Note: the PDK is modified. The flow below ran on IHP SG13G2 with a modified .lib file, in which the cells' delays, pin capacitances and power were randomly rescaled. The results are therefore not those of the original IHP SG13G2. The other PDK files (.lef, .gds, wire RC) are unchanged.

--- src/rtl/regfile_access_master.sv ---
`default_nettype none
// ============================================================================
// Module   : regfile_access_master
// Brief    : Command-driven initiator for the 32x32 register file: single-word
//            writes and burst reads with a backpressured response channel.
// Revision : 1.0 - initial release
// ============================================================================
module regfile_access_master #(
  parameter int   RD_LAT    = 1,
  parameter logic SCRIBBLE  = 1'b0,
  parameter logic INTERPRET = 1'b1
) (
  input  logic        clk,
  input  logic        reset,
  input  logic        cmd_valid,
  output logic        cmd_ready,
  input  logic        cmd_write,
  input  logic [4:0]  cmd_addr,
  input  logic [5:0]  cmd_len,
  input  logic [31:0] cmd_wdata,
  output logic        rsp_valid,
  input  logic        rsp_ready,
  output logic [31:0] rsp_data,
  output logic [4:0]  rsp_addr,
  output logic        rsp_last,
  output logic        rf_write_enable,
  output logic        rf_mode,
  output logic [4:0]  rf_address,
  output logic [31:0] rf_data_in,
  input  logic [31:0] rf_data_out,
  output logic        busy
);

  localparam logic [2:0] c_IDLE     = 3'd0;
  localparam logic [2:0] c_WR       = 3'd1;
  localparam logic [2:0] c_RD_ISSUE = 3'd2;
  localparam logic [2:0] c_RD_WAIT  = 3'd3;
  localparam logic [2:0] c_RD_RESP  = 3'd4;

  localparam logic [2:0] c_WAIT_INIT = 3'(RD_LAT);

  logic [2:0] r_state;
  logic [2:0] w_next_state;
  logic [5:0] r_remaining;
  logic [2:0] r_wait_cnt;

  logic w_accept;
  logic w_rsp_hs;
  logic w_capture;
  logic w_rf_we_nxt;

  // State register
  always_ff @(posedge clk or posedge reset) begin
    if (reset) begin
      r_state <= c_IDLE;
    end else begin
      r_state <= w_next_state;
    end
  end

  // Next-state logic
  always_comb begin
    w_next_state = r_state;
    case (r_state)
      c_IDLE: begin
        if (cmd_valid) begin
          w_next_state = cmd_write ? c_WR : c_RD_ISSUE;
        end
      end
      c_WR:       w_next_state = c_IDLE;
      c_RD_ISSUE: w_next_state = c_RD_WAIT;
      c_RD_WAIT: begin
        if (r_wait_cnt == 3'd1) begin
          w_next_state = c_RD_RESP;
        end
      end
      c_RD_RESP: begin
        if (rsp_ready) begin
          w_next_state = rsp_last ? c_IDLE : c_RD_ISSUE;
        end
      end
      default:    w_next_state = c_IDLE;
    endcase
  end

  // Output / control decode
  always_comb begin
    cmd_ready   = (r_state == c_IDLE);
    busy        = (r_state != c_IDLE);
    w_accept    = cmd_valid && (r_state == c_IDLE);
    w_rsp_hs    = rsp_valid && rsp_ready;
    w_capture   = (r_state == c_RD_WAIT) && (r_wait_cnt == 3'd1);
    // Register-file strobes are registered from the next state so they line
    // up exactly with the WR cycle.
    w_rf_we_nxt = (w_next_state == c_WR);
  end

  // rf_address doubles as the current burst address.
  always_ff @(posedge clk or posedge reset) begin
    if (reset) begin
      rf_write_enable <= 1'b0;
      rf_mode         <= INTERPRET;
      rf_address      <= 5'd0;
      rf_data_in      <= 32'd0;
      r_remaining     <= 6'd0;
      r_wait_cnt      <= 3'd0;
      rsp_valid       <= 1'b0;
      rsp_data        <= 32'd0;
      rsp_addr        <= 5'd0;
      rsp_last        <= 1'b0;
    end else begin
      rf_write_enable <= w_rf_we_nxt;
      rf_mode         <= w_rf_we_nxt ? SCRIBBLE : INTERPRET;

      if (w_accept) begin
        rf_address <= cmd_addr;
        if (cmd_write) begin
          rf_data_in <= cmd_wdata;
        end else begin
          r_remaining <= (cmd_len == 6'd0) ? 6'd32 : cmd_len;
        end
      end else if (w_rsp_hs) begin
        rf_address  <= rf_address + 5'd1;
        r_remaining <= r_remaining - 6'd1;
      end

      if (r_state == c_RD_ISSUE) begin
        r_wait_cnt <= c_WAIT_INIT;
      end else if (r_state == c_RD_WAIT) begin
        r_wait_cnt <= r_wait_cnt - 3'd1;
      end

      if (w_capture) begin
        rsp_valid <= 1'b1;
        rsp_data  <= rf_data_out;
        rsp_addr  <= rf_address;
        rsp_last  <= (r_remaining == 6'd1);
      end else if (w_rsp_hs) begin
        rsp_valid <= 1'b0;
      end
    end
  end

endmodule
`default_nettype wire

--- config.mk ---
export PLATFORM = ihp-sg13g2
export DESIGN_NAME = regfile_access_master
export DESIGN_NICKNAME = d
export VERILOG_FILES = /design/src/rtl/regfile_access_master.sv
export SDC_FILE = /design/constraint.sdc
export NUM_CORES = 1
export LEC_CHECK = 0
export BUFFER_PORTS_ARGS = -buffer_cell sg13g2_buf_4
export CORE_ASPECT_RATIO = 0.6
export CORE_MARGIN = 20
export CORE_UTILIZATION = 49
export DETAILED_ROUTE_END_ITERATION = 12
export GPL_ROUTABILITY_DRIVEN = 0
export LIB_FILES = /design/modified/sg13g2_stdcell_typ_1p20V_25C.lib
export MAX_ROUTING_LAYER = Metal4
export PLACE_DENSITY = 0.85
export SYNTH_ARGS = -nofsm -noshare
export SYNTH_HDL_FRONTEND = slang
export SYNTH_SLANG_ARGS = --single-unit
--- constraint.sdc ---
create_clock -name clk -period 2.4 [get_ports clk]
set_clock_uncertainty 0.1 [all_clocks]
set_input_delay 0.12 -clock clk [delete_from_list [all_inputs] [get_ports clk]]
set_output_delay 0.12 -clock clk [all_outputs]
set_load 0.01 [all_outputs]
--- ihp-sg13g2_excerpts/config.mk ---
# Excerpt of ihp-sg13g2/config.mk
# A value set with ?= is a default, which the design's own settings replace.
export DONT_USE_CELLS += \
sg13g2_lgcp_1 \
sg13g2_sighold \
sg13g2_slgcp_1 \
sg13g2_dfrbp_2
export CORE_MARGIN ?= 17.5
export PLACE_DENSITY ?= 0.65
export MIN_ROUTING_LAYER    ?= Metal2
export MAX_ROUTING_LAYER    ?= Metal5
--- ihp-sg13g2_excerpts/tech.lef ---
# Excerpt of ihp-sg13g2/lef/sg13g2_tech.lef
LAYER Metal2
  TYPE ROUTING ;
  DIRECTION VERTICAL ;
  PITCH 0.48 ;
  WIDTH 0.20 ;
END Metal2
LAYER Metal3
  TYPE ROUTING ;
  DIRECTION HORIZONTAL ;
  PITCH 0.42 ;
  WIDTH 0.20 ;
END Metal3
LAYER Metal4
  TYPE ROUTING ;
  DIRECTION VERTICAL ;
  PITCH 0.48 ;
  WIDTH 0.20 ;
END Metal4
LAYER Metal5
  TYPE ROUTING ;
  DIRECTION HORIZONTAL ;
  PITCH 0.42 ;
  WIDTH 0.20 ;
END Metal5
# Excerpt of ihp-sg13g2/lef/sg13g2_stdcell.lef
SITE CoreSite
  CLASS CORE ;
  SIZE 0.48 BY 3.78 ;
END CoreSite
--- ihp-sg13g2_excerpts/setRC.tcl ---
# Excerpt of ihp-sg13g2/setRC.tcl
# kohm/um and pF/um, for estimates until the routed wires are extracted.
set_layer_rc -layer Metal2 -resistance 2.53519E-03 -capacitance 1.69121E-04
set_layer_rc -layer Metal3 -resistance 1.54329E-03 -capacitance 1.82832E-04
set_layer_rc -layer Metal4 -resistance 6.31424E-04 -capacitance 1.66454E-04
set_layer_rc -layer Metal5 -resistance 6.84051E-04 -capacitance 8.57431E-05
set_wire_rc -signal -resistance 2.07259E-03 -capacitance 1.73072E-04
set_wire_rc -clock -resistance 2.48603E-03 -capacitance 1.44812E-04
--- ihp-sg13g2_excerpts/modified/cells.lib ---
/* modified .lib (not the original values) */
/* An excerpt, not the whole library; the values are the modified ones that the flow read. It holds,
   for a selection of cell families, the type with the most instances after synthesis of run 1. Some
   cells of the worst setup path after synthesis of run 1 are included. Some of that path's arcs
   have their delay table, with only the index points near the path's slews and loads. Of an arc's
   conditions, only those that set its delay on the path are kept. Further tables are examples, with
   their first few index points only. Other cells, attributes and tables are omitted. */
/* /design/modified/sg13g2_stdcell_typ_1p20V_25C.lib (modified) */
library (sg13g2_stdcell_typ_1p20V_25C) {
  delay_model : table_lookup;
  capacitive_load_unit (1,pf);
  leakage_power_unit : "1pW";
  time_unit : "1ns";
  voltage_unit : "1V";
  input_threshold_pct_fall : 50;
  input_threshold_pct_rise : 50;
  nom_voltage : 1.2;
  output_threshold_pct_fall : 50;
  output_threshold_pct_rise : 50;
  slew_lower_threshold_pct_fall : 20;
  slew_lower_threshold_pct_rise : 20;
  slew_upper_threshold_pct_fall : 80;
  slew_upper_threshold_pct_rise : 80;
  power_lut_template (POWER_7x7ds1) {
    variable_1 : input_transition_time;
    variable_2 : total_output_net_capacitance;
  }
  lu_table_template (TIMING_DELAY_7x7ds1) {
    variable_1 : input_net_transition;
    variable_2 : total_output_net_capacitance;
  }
  power_lut_template (passive_POWER_7x1ds1) {
    variable_1 : input_transition_time;
  }
  cell (sg13g2_a21oi_1) {
    area : 9.072;
    cell_leakage_power : 69.831;
    pin (Y) {
      direction : "output";
      function : "!((A1*A2)+B1)";
      timing () {
        related_pin : "A1";
        timing_sense : negative_unate;
        timing_type : combinational;
        cell_rise (TIMING_DELAY_7x7ds1) {
          index_1 ("0.0186, 0.0966");
          index_2 ("0.001, 0.0234");
          values ( \
            "0.0300225, 0.11437", \
            "0.0464946, 0.135144" \
          );
        }
      }
      internal_power () {
        related_pin : "B1";
        rise_power (POWER_7x7ds1) {
          index_1 ("0.0186, 0.0966, 0.174");
          index_2 ("0.001, 0.0234");
          values ( \
            "0.00240321, 0.0028827", \
            "0.00233951, 0.00261601", \
            "0.00250454, 0.00253398" \
          );
        }
      }
    }
    pin (A1) {
      direction : "input";
      capacitance : 0.00286322;
    }
    pin (A2) {
      direction : "input";
      capacitance : 0.00289702;
    }
    pin (B1) {
      direction : "input";
      capacitance : 0.00273438;
    }
  }
  cell (sg13g2_and4_1) {
    area : 14.5152;
    cell_leakage_power : 83.5499;
    pin (X) {
      direction : "output";
      function : "(A*B*C*D)";
      timing () {
        related_pin : "A";
        timing_sense : positive_unate;
        timing_type : combinational;
        cell_rise (TIMING_DELAY_7x7ds1) {
          index_1 ("0.0186, 0.0966, 0.174");
          index_2 ("0.001, 0.0234, 0.039");
          values ( \
            "0.0841994, 0.145521, 0.179241", \
            "0.106456, 0.168286, 0.201946", \
            "0.124634, 0.187142, 0.221027" \
          );
        }
      }
    }
    pin (A) {
      direction : "input";
      capacitance : 0.00258305;
    }
    pin (B) {
      direction : "input";
      capacitance : 0.00272041;
    }
    pin (C) {
      direction : "input";
      capacitance : 0.0027154;
    }
    pin (D) {
      direction : "input";
      capacitance : 0.00272407;
    }
  }
  cell (sg13g2_buf_2) {
    area : 9.072;
    cell_leakage_power : 136.159;
    pin (X) {
      direction : "output";
      function : "A";
    }
    pin (A) {
      direction : "input";
      capacitance : 0.00220018;
    }
  }
  cell (sg13g2_buf_4) {
    area : 14.5152;
    pin (X) {
      direction : "output";
      function : "A";
      timing () {
        related_pin : "A";
        timing_sense : positive_unate;
        timing_type : combinational;
        cell_fall (TIMING_DELAY_7x7ds1) {
          index_1 ("0.0186, 0.0966");
          index_2 ("0.001, 0.0936");
          values ( \
            "0.0711868, 0.144376", \
            "0.113823, 0.188163" \
          );
        }
      }
    }
    pin (A) {
      direction : "input";
      capacitance : 0.00310981;
    }
  }
  cell (sg13g2_dfrbpq_1) {
    area : 48.9888;
    cell_leakage_power : 260.363;
    pin (Q) {
      direction : "output";
      function : "IQ";
      timing () {
        related_pin : "CLK";
        timing_sense : non_unate;
        timing_type : rising_edge;
        cell_fall (TIMING_DELAY_7x7ds1) {
          index_1 ("0.0186, 0.0966");
          index_2 ("0.001, 0.0234, 0.039");
          values ( \
            "0.158914, 0.215392, 0.251043", \
            "0.197651, 0.254259, 0.290051" \
          );
        }
      }
    }
    pin (CLK) {
      direction : "input";
      capacitance : 0.00265889;
      internal_power () {
        rise_power (passive_POWER_7x1ds1) {
          index_1 ("0.0186, 0.0966, 0.174");
          values ( \
            "0.0173435, 0.016737, 0.0167784" \
          );
        }
      }
    }
    pin (D) {
      direction : "input";
      capacitance : 0.00136284;
    }
    pin (RESET_B) {
      direction : "input";
      capacitance : 0.00488319;
    }
    ff (IQ,IQN) {
      clear : "RESET_B'";
      clocked_on : "CLK";
      next_state : "D";
    }
  }
  cell (sg13g2_inv_1) {
    area : 5.4432;
    cell_leakage_power : 37.8019;
    pin (Y) {
      direction : "output";
      function : "!(A)";
    }
    pin (A) {
      direction : "input";
      capacitance : 0.00206456;
    }
  }
  cell (sg13g2_inv_8) {
    area : 18.144;
    pin (Y) {
      direction : "output";
      function : "!(A)";
      timing () {
        related_pin : "A";
        timing_sense : negative_unate;
        timing_type : combinational;
        cell_rise (TIMING_DELAY_7x7ds1) {
          index_1 ("0.0186, 0.0966");
          index_2 ("0.001, 0.1872");
          values ( \
            "0.0161684, 0.0837816", \
            "0.0297491, 0.125745" \
          );
        }
      }
    }
    pin (A) {
      direction : "input";
      capacitance : 0.0161645;
    }
  }
  cell (sg13g2_mux2_1) {
    area : 18.144;
    cell_leakage_power : 192.144;
    pin (X) {
      direction : "output";
      function : "(!S*A0)+(S*A1)";
      timing () {
        related_pin : "S";
        timing_sense : negative_unate;
        timing_type : combinational;
        when : "(A0 * !A1)";
        cell_fall (TIMING_DELAY_7x7ds1) {
          index_1 ("0.0186, 0.0966");
          index_2 ("0.001, 0.0234");
          values ( \
            "0.0928667, 0.137138", \
            "0.115235, 0.159458" \
          );
        }
      }
      internal_power () {
        related_pin : "S";
        rise_power (POWER_7x7ds1) {
          index_1 ("0.0186, 0.0966");
          index_2 ("0.001, 0.0234");
          values ( \
            "0.0178812, 0.018631", \
            "0.0177013, 0.0184131" \
          );
        }
      }
    }
    pin (A0) {
      direction : "input";
      capacitance : 0.00214102;
    }
    pin (A1) {
      direction : "input";
      capacitance : 0.00222115;
    }
    pin (S) {
      direction : "input";
      capacitance : 0.00388874;
    }
  }
  cell (sg13g2_nand2_1) {
    area : 7.2576;
    cell_leakage_power : 53.6221;
    pin (Y) {
      direction : "output";
      function : "!(A*B)";
    }
    pin (A) {
      direction : "input";
      capacitance : 0.00210673;
    }
    pin (B) {
      direction : "input";
      capacitance : 0.00217403;
    }
  }
  cell (sg13g2_nand3_1) {
    area : 9.072;
    pin (Y) {
      direction : "output";
      function : "!(A*B*C)";
      timing () {
        related_pin : "C";
        timing_sense : negative_unate;
        timing_type : combinational;
        cell_fall (TIMING_DELAY_7x7ds1) {
          index_1 ("0.0186, 0.0966");
          index_2 ("0.001, 0.0234");
          values ( \
            "0.0394343, 0.132834", \
            "0.0571961, 0.154396" \
          );
        }
      }
    }
    pin (A) {
      direction : "input";
      capacitance : 0.00210223;
    }
    pin (B) {
      direction : "input";
      capacitance : 0.00219693;
    }
    pin (C) {
      direction : "input";
      capacitance : 0.00217479;
    }
  }
  cell (sg13g2_nor2_1) {
    area : 7.2576;
    cell_leakage_power : 37.3156;
    pin (Y) {
      direction : "output";
      function : "!(A+B)";
      timing () {
        related_pin : "A";
        timing_sense : negative_unate;
        timing_type : combinational;
        cell_rise (TIMING_DELAY_7x7ds1) {
          index_1 ("0.0186, 0.0966, 0.174");
          index_2 ("0.001, 0.0234, 0.039");
          values ( \
            "0.0302025, 0.1245, 0.189141", \
            "0.0472396, 0.146909, 0.211767", \
            "0.056497, 0.166461, 0.232147" \
          );
        }
      }
    }
    pin (A) {
      direction : "input";
      capacitance : 0.00243254;
    }
    pin (B) {
      direction : "input";
      capacitance : 0.00233525;
    }
  }
  cell (sg13g2_o21ai_1) {
    area : 9.072;
    cell_leakage_power : 108.91;
    pin (Y) {
      direction : "output";
      function : "!((A1+A2)*B1)";
      timing () {
        related_pin : "A1";
        timing_sense : negative_unate;
        timing_type : combinational;
        cell_rise (TIMING_DELAY_7x7ds1) {
          index_1 ("0.0186, 0.0966, 0.174");
          index_2 ("0.001, 0.0234, 0.039");
          values ( \
            "0.0808782, 0.270589, 0.400491", \
            "0.115371, 0.309799, 0.440043", \
            "0.1378, 0.343356, 0.474077" \
          );
        }
      }
    }
    pin (A1) {
      direction : "input";
      capacitance : 0.00286582;
    }
    pin (A2) {
      direction : "input";
      capacitance : 0.00283951;
    }
    pin (B1) {
      direction : "input";
      capacitance : 0.00272819;
    }
  }
  cell (sg13g2_or3_1) {
    area : 12.7008;
    cell_leakage_power : 109.731;
    pin (X) {
      direction : "output";
      function : "(A+B+C)";
      timing () {
        related_pin : "A";
        timing_sense : positive_unate;
        timing_type : combinational;
        cell_fall (TIMING_DELAY_7x7ds1) {
          index_1 ("0.0186, 0.0966");
          index_2 ("0.001, 0.0234");
          values ( \
            "0.106372, 0.166327", \
            "0.127978, 0.188058" \
          );
        }
      }
    }
    pin (A) {
      direction : "input";
      capacitance : 0.00204944;
    }
    pin (B) {
      direction : "input";
      capacitance : 0.00199683;
    }
    pin (C) {
      direction : "input";
      capacitance : 0.00189843;
    }
  }
  cell (sg13g2_xnor2_1) {
    area : 14.5152;
    cell_leakage_power : 134.389;
    pin (Y) {
      direction : "output";
      function : "!(A^B)";
      timing () {
        related_pin : "A";
        timing_sense : non_unate;
        timing_type : combinational;
        cell_rise (TIMING_DELAY_7x7ds1) {
          index_1 ("0.0186, 0.0966");
          index_2 ("0.001, 0.0234, 0.039");
          values ( \
            "0.0375333, 0.128626, 0.190679", \
            "0.0565371, 0.150822, 0.213127" \
          );
        }
      }
    }
    pin (A) {
      direction : "input";
      capacitance : 0.00489096;
    }
    pin (B) {
      direction : "input";
      capacitance : 0.00442683;
    }
  }
}
(results with the modified .lib)
-- Word-level counts from Yosys, hierarchy flattened
Cells that the tools add are included.
- register bits after elaboration: 90
- bits in latches: 0
- bits in writable memories: 0
- bits in read-only memories: 0
- input bits: 80
- output and inout port bits: 80
- word-level logic and storage cells: 49
- memories kept: 0
- $add $sub $neg: 3
- $mul: 0
- div/mod/pow operators: 0
- order comparisons: 0
- equal/unequal tests: 7
- shift-type cells: 0
- multiplexer cells: 17
- bitwise operators: 0
- reduce and logical (&&, ||, !) cells: 11
- operators with widths (cell ; count):
    2-to-1 mux 6 bit ; 4
    2-to-1 mux 3 bit ; 5
    one-hot mux 3 bit (4 select lines) ; 1
    2-to-1 mux 5 bit ; 2
    == test 3 x 1 -> 1 bit (second input constant) ; 2
    == test 3 x 2 -> 1 bit (second input constant) ; 2
    == test 6 x 1 -> 1 bit (second input constant) ; 1
    zero test 6 bit ; 1
    nonzero test 2 bit ; 3
    subtractor 6 x 1 -> 6 bit (second input constant) ; 1
    adder 5 x 1 -> 5 bit (second input constant) ; 1
    2-to-1 mux 2 bit ; 2
    AND reduction 2 bit ; 2
    == test 3 bit (second input constant) ; 1
    logical AND 1 bit ; 3
    zero test 3 bit ; 1
    2-to-1 mux 1 bit ; 3
    nonzero test 3 bit ; 1
    subtractor 3 x 1 -> 3 bit (second input constant) ; 1
    != test 2 bit (second input constant) ; 1

-- Logic depth before layout (Yosys ltp)
Gate-level depths: netlist of run 1.
- depth after elaboration: 5
- mapped depth: 7
- gate-level depth less buffers: 6

-- Least setup slack after synthesis of run 1
No wires, ideal clock.
- kind: register to register
- start point: reg r_state[2]
- end point: reg rf_data_in[10]
- setup time: 0.122 ns
- data arrival time: 0.786 ns
- required time: 2.178 ns
- path slack: 1.392 ns
- stages on the path, launching flop included: 8
- buffers on the path: 2
- clock period less this slack: 1.008 ns
- path through: dfrbpq_1 -> or3_1 -> buf_4 -> inv_8 -> nand3_1 -> inv_4 -> buf_8 -> mux2_1
- longest elaborated chain between the ends: 3
- RTL lines (item ; line ; source):
    start, declared ; 42 ; logic [2:0] r_state;
    start signal, assigned ; 55 ; r_state <= c_IDLE;
    start signal, assigned ; 57 ; r_state <= w_next_state;
    zero test 3 bit ; -- ;
    net cmd_ready ; 16 ; output logic cmd_ready,
    logical AND 1 bit ; 90 ; w_accept = cmd_valid && (r_state == c_IDLE);
    AND reduction 2 bit (no source line) ; -- ;
    end signal, assigned ; 118 ; rf_data_in <= cmd_wdata;
    end, declared ; 29 ; output logic [31:0] rf_data_in,
The timed path passes the listed nets, and every way through them passes these cells.
A chain may end at the register's enable or synchronous reset.

-- Worst setup path in the final report of run 1
- start point: in rsp_ready
- end point: reg r_remaining[4]
- longest elaborated chain between the ends: 3
- RTL lines (item ; line ; source):
    start, declared ; 22 ; input logic rsp_ready,
    logical AND 1 bit ; 91 ; w_rsp_hs = rsp_valid && rsp_ready;
    nonzero test 2 bit (no source line) ; -- ;
    AND reduction 2 bit (no source line) ; -- ;
    end signal, assigned ; 120 ; r_remaining <= (cmd_len == 6'd0) ? 6'd32 : cmd_len;
    end signal, assigned ; 124 ; r_remaining <= r_remaining - 6'd1;
    end, declared ; 44 ; logic [5:0] r_remaining;
No other way between the ends.

-- Cells and area after synthesis of run 1, for the excerpt's cell types
- instances and area (cell ; count ; total area (um^2)):
    dfrbpq_1 ; 90 ; 4409.0
    mux2_1 ; 68 ; 1233.8
    inv_1 ; 17 ; 92.5
    a21oi_1 ; 13 ; 117.9
    o21ai_1 ; 13 ; 117.9
    nand2_1 ; 11 ; 79.8
    nor2_1 ; 10 ; 72.6
    buf_2 ; 5 ; 45.4
    nand3_1 ; 4 ; 36.3
    xnor2_1 ; 3 ; 43.5
    buf_4 ; 2 ; 29.0
    or3_1 ; 2 ; 25.4
    inv_8 ; 1 ; 18.1
    and4_1 ; 1 ; 14.5
    other types (14) ; 29 ; 366.4
    all cells ; 269 ; 6702.3

-- Worst setup path after synthesis of run 1, arc by arc
No wires, ideal clock.
- kind: register to register
- launch clock arrival: 0.0000 ns
- arcs (cell ; arc ; transitions ; slew at the input (ns) ; fanout ; load capacitance (pF) ; cell delay (ns) ; output arrival (ns)):
    dfrbpq_1 ; CLK to Q ; rise to fall ; 0.0000 ; 4 ; 0.0106 ; 0.1739 ; 0.1739
    or3_1 ; A to X ; fall to fall ; 0.0433 ; 1 ; 0.0030 ; 0.1185 ; 0.2924
    buf_4 ; A to X ; fall to fall ; 0.0274 ; 4 ; 0.0304 ; 0.0993 ; 0.3917
    inv_8 ; A to Y ; fall to rise ; 0.0433 ; 5 ; 0.0204 ; 0.0285 ; 0.4201
    nand3_1 ; C to Y ; rise to fall ; 0.0223 ; 3 ; 0.0127 ; 0.0890 ; 0.5091
    inv_4 ; A to Y ; fall to rise ; 0.0870 ; 10 ; 0.0449 ; 0.0724 ; 0.5815
    buf_8 ; A to X ; rise to rise ; 0.0623 ; 10 ; 0.0392 ; 0.1050 ; 0.6865
    mux2_1 ; S to X ; rise to fall ; 0.0395 ; 1 ; 0.0014 ; 0.0996 ; 0.7861
- data arrival time: 0.7861 ns
- required time: 2.1784 ns
- path slack: 1.3923 ns

(results with the modified .lib)
==> run summary, run 1 <==
The flow ran to the end, but the final reports show violations. The final reports fail on fanout limit. The largest single stage delay on the critical path is 0.43 ns.

The clock transition at the register clock pins on the worst setup and hold paths after CTS came out at 0.03 ns. Setup violations remaining at the end of the flow were counted as 0. The cell occurring most often along the worst timing path is dlygate4sd3_1. The depth of the CTS H-tree is 4. The number of sinks handled by clock tree synthesis came out at 90. The cell family contributing the most delay on the critical path is buffers and inverters. After detailed routing, the number of remaining DRC violations is 0. Setup repair after global routing left no endpoint under its margin.

The placed wire-length estimate after detailed placement came out at 11.79 mm. The power per cell area is 938.3 nW/um^2. The via count of the first global-routing pass came out at 3484. The type of element launching the critical path is an input port.

The CTS root buffer is buf_8. The share of the cycle needed by the critical path after routing came out at 0.6928. The number of max-fanout violations in the final report is 1. The die covers 24940 um^2. The reported leakage power is 182.9 nW. In this run the core area contains 23 standard-cell rows. At the pin with the least slew margin, the transition time is 0.3400 ns.

The worst-case clock buffer depth is 2. STA classifies the critical path endpoint as a flop. The setup TNS came out at 0 ns. At the worst endpoint, the arrival time is 1.75 ns.

The cell with the biggest individual delay on the critical path is dlygate4sd3_1. The die outline width came out at 191.0 um. The sum of routed wire length over all layers came out at 17.62 mm. For this block, the initial DRC count from the detailed router was 186. The count of buffer and inverter cells on the critical path came out at 3.

The net count reported at finish is 634. The clock tree from TritonCTS is done. The total setup buffers inserted after CTS came out at 0.

The number of I/O port buffers came out at 159. The synthesized net count is 349. The number of pins with negative max-slew slack in the final report came out at 0. The remaining antenna violation count after routing is 0.

The initial antenna violation count came out at 0. The fraction of layout cells with a size suffix above 1 is 0.3369. The number of violations of the max-capacitance limit is 0. The worst setup path is of the input port to flop kind. The worst setup slack after placement is 1.030 ns. The first-pass iteration count of the detailed router came out at 4.

The worst relative slew slack is 0.8644. The hold slack came out at 0.02897 ns. The area of the multi-input gates is 2027 um^2.

The maximum fanout count along the critical path is 7. The fill cell instance count of the final layout is 349. The sequential cell area fraction in the yosys report is 0.6578. The setup slack on the worst flop-to-flop path is 0.79 ns. Entering global routing, the biggest net connects 17 pins. In this run the cell area of the synthesized design comes to 6702 um^2. The final-report hold violation count came out at 0. The sequential cell area is 4409 um^2.

160 I/O pins were placed. The worst setup slack after layout is 0.7373 ns. For this floorplan the total number of well-tap instances is 0. Measured along the y axis, the die boundary spans 130.6 um. A synthesized cell averages 24.92 um^2. Traced cell by cell, the critical path runs through dlygate4sd3_1, buf_4, nand3b_1, nor4_1, o21ai_1, a221oi_1, dlygate4sd3_1. The initial core utilization came out at 0.5115. For this run, the number of Yosys warnings is 1.

The area share of the largest cell type after synthesis came out at 0.6578. In this run, synthesis produced a sequential element count of 90. The number of standard cells after synthesis came out at 269.

The overall via count from detail_route came out at 3136. Summed over all instances, the cell type with the most area after synthesis is dfrbpq_1. The first global-routing pass estimated 26.44 mm of wire.

The aggregate global-route resource usage came out at 0.1312. The worst path needs 1.663 ns of the cycle, external delays included. The layout overhead on the synthesized area is 69.55%. For the worst setup path, the data required time is 2.49 ns. The total overflow left after global routing is 0. In the post-synthesis netlist, the biggest area contributors are dfrbpq_1 66%, mux2_1 18%, a21oi_1 1.8%, o21ai_1 1.8%, inv_1 1.4%. The latest clock arrival within the worst-skew pair came out at 0.31 ns. The average wire per standard cell came out at 31.58 um. The worst-case IR drop observed on VDD is 9109 uV. The placeable core region came out at 13100 um^2.

The type of the tightest min-delay check is input port to flop. The netlist uses 28 different library cells. The number of antenna diodes in the final layout is 0. The detailed-route vias per instance came out at 5.620. The number of clock buffers added by TritonCTS is 17. Derived from the worst setup path, the maximum achievable clock frequency is 601.4 MHz.
cells in the mapped netlist, drive strengths merged:
| master | instances |
|---|---|
| dfrbpq | 90 |
| mux2 | 68 |
| inv | 19 |
| a21oi | 13 |
| o21ai | 13 |
| nand2 | 11 |
| buf | 10 |
| nor2 | 10 |
| nand3 | 4 |
| nor4 | 4 |
| a22oi | 3 |
| nand4 | 3 |
| nor2b | 3 |
| xnor2 | 3 |
| a221oi | 2 |
| nand2b | 2 |
| nand3b | 2 |
| nor3 | 2 |
| or3 | 2 |
| xor2 | 2 |
| a21o | 1 |
| and3 | 1 |
| and4 | 1 |
logic make-up (layout without fill, tap and decap cells):
| kind of cell | after synthesis | in the layout | synth area share |
|---|---|---|---|
| buffers and inverters | 29 | 318 | 0.03979 |
| multiplexers | 68 | 68 | 0.1841 |
| XOR/XNOR | 5 | 5 | 0.01083 |
| flip-flops | 90 | 90 | 0.6578 |
| AO/OA/AOI/OAI | 32 | 32 | 0.04628 |
| AND/OR/NAND/NOR | 45 | 45 | 0.06118 |
where the power goes:
group / internal (mW) / switching, mW / total [mW]
combinational: 2.44 / 0.752 / 3.19
clock: 2.01 / 0.425 / 2.43
sequential: 4.75 / 0.285 / 5.04
total: 9.20 / 1.46 / 10.7
path summary, 6_finish.rpt:
path                       cells after the start                startpoint                    endpoint
setup / recovery                               7                 rsp_ready  r_remaining[4]$_DFFE_PP0P_
hold / removal                                 4                 cmd_valid  rf_data_in[29]$_DFFE_PP0P_
setup reg to reg                               8      r_state[2]$_DFF_PP0_   rf_address[3]$_DFFE_PP0P_
hold reg to reg                                1  rsp_data[26]$_DFFE_PP0P_    rsp_data[26]$_DFFE_PP0P_
max in group asynchronous                      5                     reset    rsp_data[12]$_DFFE_PP0P_
min in group asynchronous                      2                     reset  rf_data_in[15]$_DFFE_PP0P_
metal layers:
metal | GRT usage | wire length [um] | vias to the layer above
Metal4 | 0 | 198 | 0
Metal3 | 0.1563 | 8283 | 41
Metal2 | 0.2301 | 9142 | 1506
Metal1 | - | - | 1589
Metal5 | - | 0 | -
metrics by stage:
step | utilization | total power [mW] | instances | cell area (um^2)
global route | 0.8672 | 10.93 | 558 | 11360
floorplan | - | 6.284 | 269 | 6702
detailed placement | 0.6925 | 7.868 | 446 | 9074
global placement | 0.6925 | 7.823 | 446 | 9074
finish | 0.8672 | 10.66 | 558 | 11360
CTS | 0.8672 | 10.65 | 558 | 11360
cell type report:
type                    count  share of cell area
flip-flops and latches     90              0.3880
repair buffers            276              0.3494
multi-input cells         150              0.1783
clock buffers              23             0.07361
inverters                  19             0.01070
sequential cells by signal, indices dropped and copies added (netlist names):
name,count
r_remaining,6
r_state,3
r_wait_cnt,3
rf_address,5
rf_data_in,32
rf_mode,1
rf_write_enable,1
rsp_addr,5
rsp_data,32
rsp_last,1
rsp_valid,1
timing repair:
item / 4_1_cts / 5_1_grt
resized for setup: 0 / 0
endpoints found under the hold margin: 79 / 0
hold buffers: 89 / 0
worst reg2reg max path, stage delays in order (launching register included):
cell and delay [ns]:
dfrbpq_1 0.20, or3_1 0.19, inv_8 0.04, nand2_1 0.10
buf_1 0.16, buf_1 0.17, nor2_1 0.06, a21oi_1 0.02
dlygate4sd3_1 0.43
placed cells by master, fill, tap and decap left out, types with 3 or more instances in the layout:
master         Yosys  routed
inv_1             17      17
buf_16             0      16
nor4_1             4       4
mux2_1            68      68
buf_2              5       3
a21oi_1           13      13
dfrbpq_1          90      90
buf_1              0      25
o21ai_1           13      13
nand2_1           11      11
buf_4              2     165
nand4_1            3       3
a22oi_1            3       3
xnor2_1            3       3
dlygate4sd3_1      0      89
nor2_1            10      10
nand3_1            4       4
(Power assumes the default switching activity.)
==> inputs of run 2 (changes only) <==
ABC_AREA = 1   (was not set)
CORE_UTILIZATION = 45   (was 49)
PLACE_DENSITY = 0.82   (was 0.85)
clock period = 1.47 ns   (was 2.4 ns; I/O delays follow)
(results with the modified .lib)
==> run 2 against run 1 <==
Against the previous run: the flow still finishes with violations (fanout limit); clock-buffer cell count unchanged; sequential share of layout area down 0.77 points; clock power up 63%; largest cell class unchanged; hold slack better by 0.14 ns.
==> run summary, run 2 <==
The filler cells instantiated in the layout total 535. The first-pass iteration count of the detailed router is 4. The global route total overflow came out at 0. The global-route wire length before repair came out at 27.32 mm. The average cell area after synthesis is 22.93 um^2.

After synthesis the cells add up to 7085 um^2. The clock net in this run drives a total of 90 sinks. The flow ran to the end, but the final reports show violations. The sum of routed wire length over all layers is 17.94 mm. After synthesis, the largest family of logic cells by area is multiplexers. Relative to the synthesized area, the layout overhead comes to 63.64%. The die span in y is 137.2 um.

The Metal3 layer usage reported by global route came out at 0.1519. The worst-case clock buffer depth came out at 2. VDD sags by at most 23440 uV.

Across the run, the number of max-cap violations was 0. The data required time at the worst endpoint is 1.56 ns. The detailed-route vias per instance came out at 5.348.

The library cells used most frequently in the layout, excluding fill and tap cells, are 165 x buf_4, 90 x dfrbpq_1, 87 x dlygate4sd3_1. The worst relative slew slack is 0.9027. The count of unresolved DRC violations after routing is 0. The average wire per standard cell came out at 29.76 um. The number of max-fanout violations in the final report came out at 1. The final-report hold violation count is 0. The type of the worst setup path is flop to flop. Tracing the worst setup path back leads to its startpoint at r_state[0]$_DFF_PP0_.

The post-placement cell area is 9297 um^2. The Metal2 track demand over resource came out at 0.2028. After floorplanning, the core was sized to cover 15290 um^2. The fraction of layout cells with a size suffix above 1 came out at 0.3317. In this run, the number of DRC markers left after iteration 0 of detailed routing was 162. The slew at the pin with the worst max-slew slack came out at 0.2439 ns. The Yosys warning count is 1. The worst setup path is launched from a flop.

In this run the count of I/O pins placed on the die edge is 160. In the synthesized netlist, the number of instances is 309. The maximum clock frequency came out at 702.2 MHz. The synthesized design contains 90 register bits.

Counting every net in the synthesized netlist gives 389. Data on the critical path arrives at its endpoint at 1.52 ns. By instance count, the leading cell after synthesis is dfrbpq_1.

After layout, the worst setup slack is 0.04597 ns. Counting instances in the post-synthesis netlist gives the leading cell types as 90 x dfrbpq_1, 68 x mux2_1, 49 x nand2_1, 24 x nor2_1, 16 x inv_1. Clock-pin slew was measured on the worst setup and hold paths at 0.03 ns. At the end of the flow, the number of nets in the layout was 679.

The Metal4 global-route usage came out at 0. The area of the die came out at 27710 um^2. The share of the synthesized area in compound gates (AO/OA/AOI/OAI) is 0.01460.

The aggregate global-route resource usage came out at 0.1213. The die outline width came out at 202.0 um. The number of endpoints failing setup at the final stage came out at 0.

Leaving out fill and tap cells, the most frequent cell in the layout is buf_4. The tree is rooted in a buf_8. The total power came out at 17.70 mW.

For this floorplan the total number of well-tap instances is 0. The initial core utilization came out at 0.4635. Following the worst setup path forward leads to its endpoint at rf_address[3]$_DFFE_PP0P_. In the finished design, the share of the clock period the worst path needs comes to 0.9687. The largest net degree at the start of global routing is 17. Dividing total power by cell area gives a power density of 1527 nW/um^2.

The share of synthesized area in the top cell type comes to 0.6223. The maximum fanout count along the critical path is 8. The remaining antenna violation count after routing came out at 0.

The final design instance area without fill is 11590 um^2. TritonCTS built the clock tree. The busiest metal layer after global routing is Metal2. The reported leakage power came out at 273.6 nW. The synthesized-area fraction occupied by xor and xnor cells came out at 0.002049.

Counting I/O delays and the setup requirement, the final critical path takes 1.424 ns. In this run the core area contains 25 standard-cell rows. The worst setup slack after placement came out at 0.3387 ns. The number of distinct library cell variants in the gate-level netlist after synthesis is 23.

For the worst-skew pair, the clock arrives at the later sink with an insertion delay of 0.31 ns. The placed wire-length estimate after detailed placement came out at 12.77 mm. The initial antenna violation count is 0. The tightest min-delay check is of the flop to flop type. The depth of the CTS H-tree came out at 4.

After synthesis, the cell types taking the most area are dfrbpq_1 62%, mux2_1 17%, nand2_1 5.0%, buf_16 3.2%, nor2_1 2.5%. Counting cells, the worst reg-to-reg path comes to 8. The flip-flop cell with the highest count after synthesis is dfrbpq_1.

The startpoint of the worst register-to-register path is r_state[0]$_DFF_PP0_. STA classifies the critical path endpoint as a flop. The most area-hungry cell type in the Yosys netlist is dfrbpq_1. The setup slack on the worst flop-to-flop path came out at 0.05 ns. The largest registers in the layout are rf_data_in (32), rsp_data (32), r_remaining (6). The checks that failed: fanout limit. After synthesis, the share of cell area in mux cells is 0.1741. The number of pins with negative max-slew slack in the final report is 0. Clock tree synthesis inserted a total of 17 buffers. The detailed router placed 3225 vias in this run. The simple-gate share of the synthesized area is 0.1252. The number of I/O port buffers is 159.

The sequential cell area fraction in the yosys report is 0.6223. The via count of the first global-routing pass is 3636. The endpoint identified for the worst register-to-register timing path is rf_address[3]$_DFFE_PP0P_. The number of antenna diodes in the final layout is 0.
-- run 2: changes by cell type in the layout (fill, tap and decap cells not counted), sizes merged, moves of 3 or more --
cell    previous run  this run
nand2             11        54
buf              210       217
nand3              4        10
nand2b             2         9
nor3               2         5
a22oi              3         0
a21oi             13         9
nor4               4         0
o21ai             13         1
nor2              10        25
-- run 2: through the flow --
step	TNS, ns	hold slack, ns	util	std cells
after floorplan	0	0.05531	-	309
after global placement	0	0.1365	0.6082	488
after detailed placement	0	0.1344	0.6082	488
after CTS	0	0.1745	0.7558	598
after global routing	-0.01004	0.1878	0.7585	603
final	0	0.1723	0.7585	603
-- run 2: power breakdown --
| group | switching (mW) | internal (mW) | total (mW) |
|---|---|---|---|
| Combinational | 1.35 | 4.11 | 5.46 |
| Clock | 0.683 | 3.28 | 3.96 |
| Sequential | 0.465 | 7.81 | 8.28 |
| Total | 2.50 | 15.2 | 17.7 |
-- run 2: what timing repair did --
action	in CTS	in global routing
setup buffers	0	5
hold endpoints to repair	85	0
setup endpoints to repair	0	1
gates resized for setup	0	2
hold buffers	87	0
-- run 2: layout make-up --
type,instances,area [um^2],area share
Timing Repair Buffer,281,3992,0.3443
Sequential cell,90,4409,0.3803
Multi-Input combinational cell,189,2239,0.1931
Inverter,20,117.9,0.01017
Clock buffer,23,836.4,0.07214
-- run 2: kinds of logic after synthesis --
group           Yosys count
compound gates           11
xor+xnor                  1
buf+inv                  30
flops                    90
mux                      68
simple gates            109
-- run 2: worst min-delay path by stage --
stage                     slack [ns]  cells past startpoint                          to                        from
final                           0.17                      2  r_remaining[5]$_DFFE_PP0P_  r_remaining[5]$_DFFE_PP0P_
after global routing            0.19                      2     rsp_addr[4]$_DFFE_PP0P_     rsp_addr[4]$_DFFE_PP0P_
after CTS                       0.17                      2  r_remaining[5]$_DFFE_PP0P_  r_remaining[5]$_DFFE_PP0P_
after detailed placement        0.13                      3   rf_address[1]$_DFFE_PP0P_                 cmd_addr[1]
after global placement          0.14                      3   rf_address[1]$_DFFE_PP0P_                 cmd_addr[1]
after floorplan                 0.06                      2   rf_address[1]$_DFFE_PP0P_                 cmd_addr[1]
-- run 2: metal layers --
| layer | routed length (um) | vias up |
|---|---|---|
| Metal1 | - | 1677 |
| Metal2 | 8969 | 1506 |
| Metal3 | 8793 | 42 |
| Metal4 | 180 | 0 |
| Metal5 | 0 | - |
-- run 2: critical path: stages, from the launching register on --
cell and delay (ns):
dfrbpq_1 0.22, nor2_1 0.07, nand3_1 0.16, buf_1 0.13
inv_2 0.07, nand2_1 0.04, nor2b_1 0.05, dlygate4sd3_1 0.42
nor2_1 0.04
==> inputs of run 3 (changes only) <==
--- a/config.mk
+++ b/config.mk
@@ -9,5 +9,4 @@
 export BUFFER_PORTS_ARGS = -buffer_cell sg13g2_buf_4
 export CORE_ASPECT_RATIO = 0.6
-export CORE_MARGIN = 20
 export CORE_UTILIZATION = 45
 export DETAILED_ROUTE_END_ITERATION = 12
==> constraint.sdc (replaced) <==
create_clock -name clk -period 1.47 [get_ports clk]
set_clock_uncertainty 0.1 [all_clocks]
set_input_delay 0.2205 -clock clk [delete_from_list [all_inputs] [get_ports clk]]
set_output_delay 0.2205 -clock clk [all_outputs]
set_load 0.01 [all_outputs]
(results with the modified .lib)
==> run 3 against run 2 <==
Against the previous run: clock-buffer cell count unchanged; critical path type is now flop to output port; hold slack worse by 0.16 ns; combinational power down 5.1%; largest power group unchanged; critical endpoint is now cmd_ready; the run still ends with fanout limit unresolved; final cell count down 2.8%; largest cell class unchanged.
==> run summary, run 3 (synthesized netlist as in run 2, its figures left out) <==
The maximum clock frequency is 891.4 MHz. The CTS root buffer is buf_8. The depth of the CTS H-tree is 4. The overall via count from detail_route is 3150. The first TritonRoute pass finished after 4 iterations. The layout overhead on the synthesized area came out at 59.64%. The number of pins with negative max-slew slack in the final report is 0. In this run the remaining antenna-violating nets after routing total 0.

At the later pin of the worst-skew pair, clock insertion delay measures 0.31 ns. The maximum fanout count along the critical path is 6. The top-level I/O count came out at 160. The clock tree from TritonCTS is done. The number of setup buffers added after CTS is 0. The number of sinks handled by clock tree synthesis is 90.

The number of endpoints failing setup at the final stage is 0. The run finished, with violations left. The detailed-route vias per instance came out at 5.375. The worst-case clock buffer depth came out at 2. The detailed router finished its first iteration with 142 violations. The total power came out at 17.43 mW. The total CTS buffers came out at 17. The number of max-fanout violations in the final report is 1. The initial core utilization came out at 0.4649.

The average wire per standard cell came out at 29.61 um. The number of violations of the max-capacitance limit is 0. The reported leakage power came out at 278.1 nW. The largest registers in the layout are rf_data_in (32), rsp_data (32), r_remaining (6).

The aggregate global-route resource usage is 0.1259. The share of the cycle needed by the critical path after routing came out at 0.7632. The via count of the first global-routing pass came out at 3530. The global-route wire length before repair is 26.39 mm. The worst path needs 1.122 ns of the cycle, external delays included. The initial antenna violation count came out at 0. At the worst endpoint, the arrival time is 0.80 ns.

The worst pin sits at a relative slew slack of 0.9035. On the critical path, the stage with the largest delay is an instance of dfrbpq_1. The power per cell area is 1541 nW/um^2. The count of inserted tapcells came out at 0. Among cell families on the critical path, the largest total delay comes from flip-flops. Setup repair after global routing left no endpoint under its margin. The net count reported at finish came out at 662.

Together, buffers and inverters on the worst path number 1. Data on the critical path is required at its endpoint by 1.15 ns. Walking the worst path, the cells encountered are nor3_2, buf_4.

The worst setup path is launched from a flop. At the pin with the least slew margin, the transition time is 0.2420 ns. The delay of the slowest cell on the worst path is 0.22 ns. The number of I/O port buffers is 159. The fraction of layout cells with a size suffix above 1 is 0.3362. The die covers 26040 um^2. The global route total overflow came out at 0. After filler insertion, the fill cell instance count of the layout stands at 562.

Leaving out fill and tap cells, the most frequent cell in the layout is buf_4. The row count is 25. The setup TNS is 0 ns. The critical path is of the flop to output port type.

After detailed routing, the number of remaining DRC violations is 0. The path class of the tightest hold or removal check is input port to flop. The worst setup path is captured at an output port. The maximum VDD drop is 14260 uV. The checks that failed: fanout limit. The final layout contains routed wiring with a total length of 17.35 mm. Measured along the x axis, the die boundary spans 197.0 um. The die span in y came out at 132.2 um. The top cell types in the final layout, fill and taps aside, are 165 x buf_4, 90 x dfrbpq_1, 70 x dlygate4sd3_1. The number of antenna repair diodes came out at 0. Clock-pin slew was measured on the worst setup and hold paths at 0.03 ns. The final-report hold violation count came out at 0.

The placeable core region came out at 15240 um^2. The placed wire-length estimate after detailed placement came out at 12.58 mm. The largest net degree at the start of global routing is 17.
-- run 3: worst register-to-register path: stages, from the launching register on --
cell and delay, ns:
dfrbpq_1 0.22, nor2_1 0.07, nand3_1 0.12, buf_1 0.16, buf_1 0.14, nor2_1 0.06
nor2_1 0.03, nand2_1 0.02, nand2_1 0.03
-- run 3: layer usage --
layer | GRT usage | routed length (um) | up-vias
Metal5 | - | 0 | -
Metal3 | 0.1553 | 8569 | 68
Metal2 | 0.2126 | 8451 | 1438
Metal1 | - | - | 1644
Metal4 | 0.0006920 | 329 | 0
-- run 3: final cells by class --
cell class                      count  area [um^2]  area share
Sequential cell                    90         4409      0.3898
Multi-Input combinational cell    189         2239      0.1979
Inverter                           20        117.9     0.01043
Clock buffer                       23        836.4     0.07395
Timing Repair Buffer              264         3709      0.3279
-- run 3: timing repair --
item                                   in CTS  in global routing
endpoints found under the hold margin      70                  0
hold buffers                               70                  0
setup endpoints to repair                   0                  0
gates resized for setup                     0                  0
-- run 3: path summary, 6_finish.rpt --
kind                                              endpoint  cells after the start  slack [ns]                    start
worst max-delay path                             cmd_ready                      2        0.35     r_state[0]$_DFF_PP0_
worst min-delay path                  r_state[1]$_DFF_PP0_                      3        0.01                cmd_write
worst max register to register  r_remaining[3]$_DFFE_PP0P_                      8        0.42     r_state[0]$_DFF_PP0_
worst min register to register     rsp_addr[4]$_DFFE_PP0P_                      2        0.18  rsp_addr[4]$_DFFE_PP0P_
max in group asynchronous        rf_data_in[5]$_DFFE_PP0P_                      4        0.70                    reset
min in group asynchronous       rf_data_in[13]$_DFFE_PP0P_                      2        0.07                    reset
-- run 3: where the power goes --
part           switching (mW)  internal (mW)  total, mW
combinational            1.33           3.85       5.18
sequential              0.467           7.81       8.28
clock                   0.688           3.28       3.96
total                    2.48           14.9       17.4
-- run 3: stage by stage --
stage          area (um^2)  std cells  setup slack (ns)  hold slack (ns)    util
2_1_floorplan         7087        309            0.1859           0.1495       -
3_3_place_gp          9331        493            0.3758           0.1633  0.6123
3_5_place_dp          9331        493            0.3677           0.1689  0.6123
4_1_cts              11310        586            0.3326         0.001622  0.7421
5_1_grt              11310        586            0.2846         0.002194  0.7421
6_report             11310        586            0.3481          0.01464  0.7421
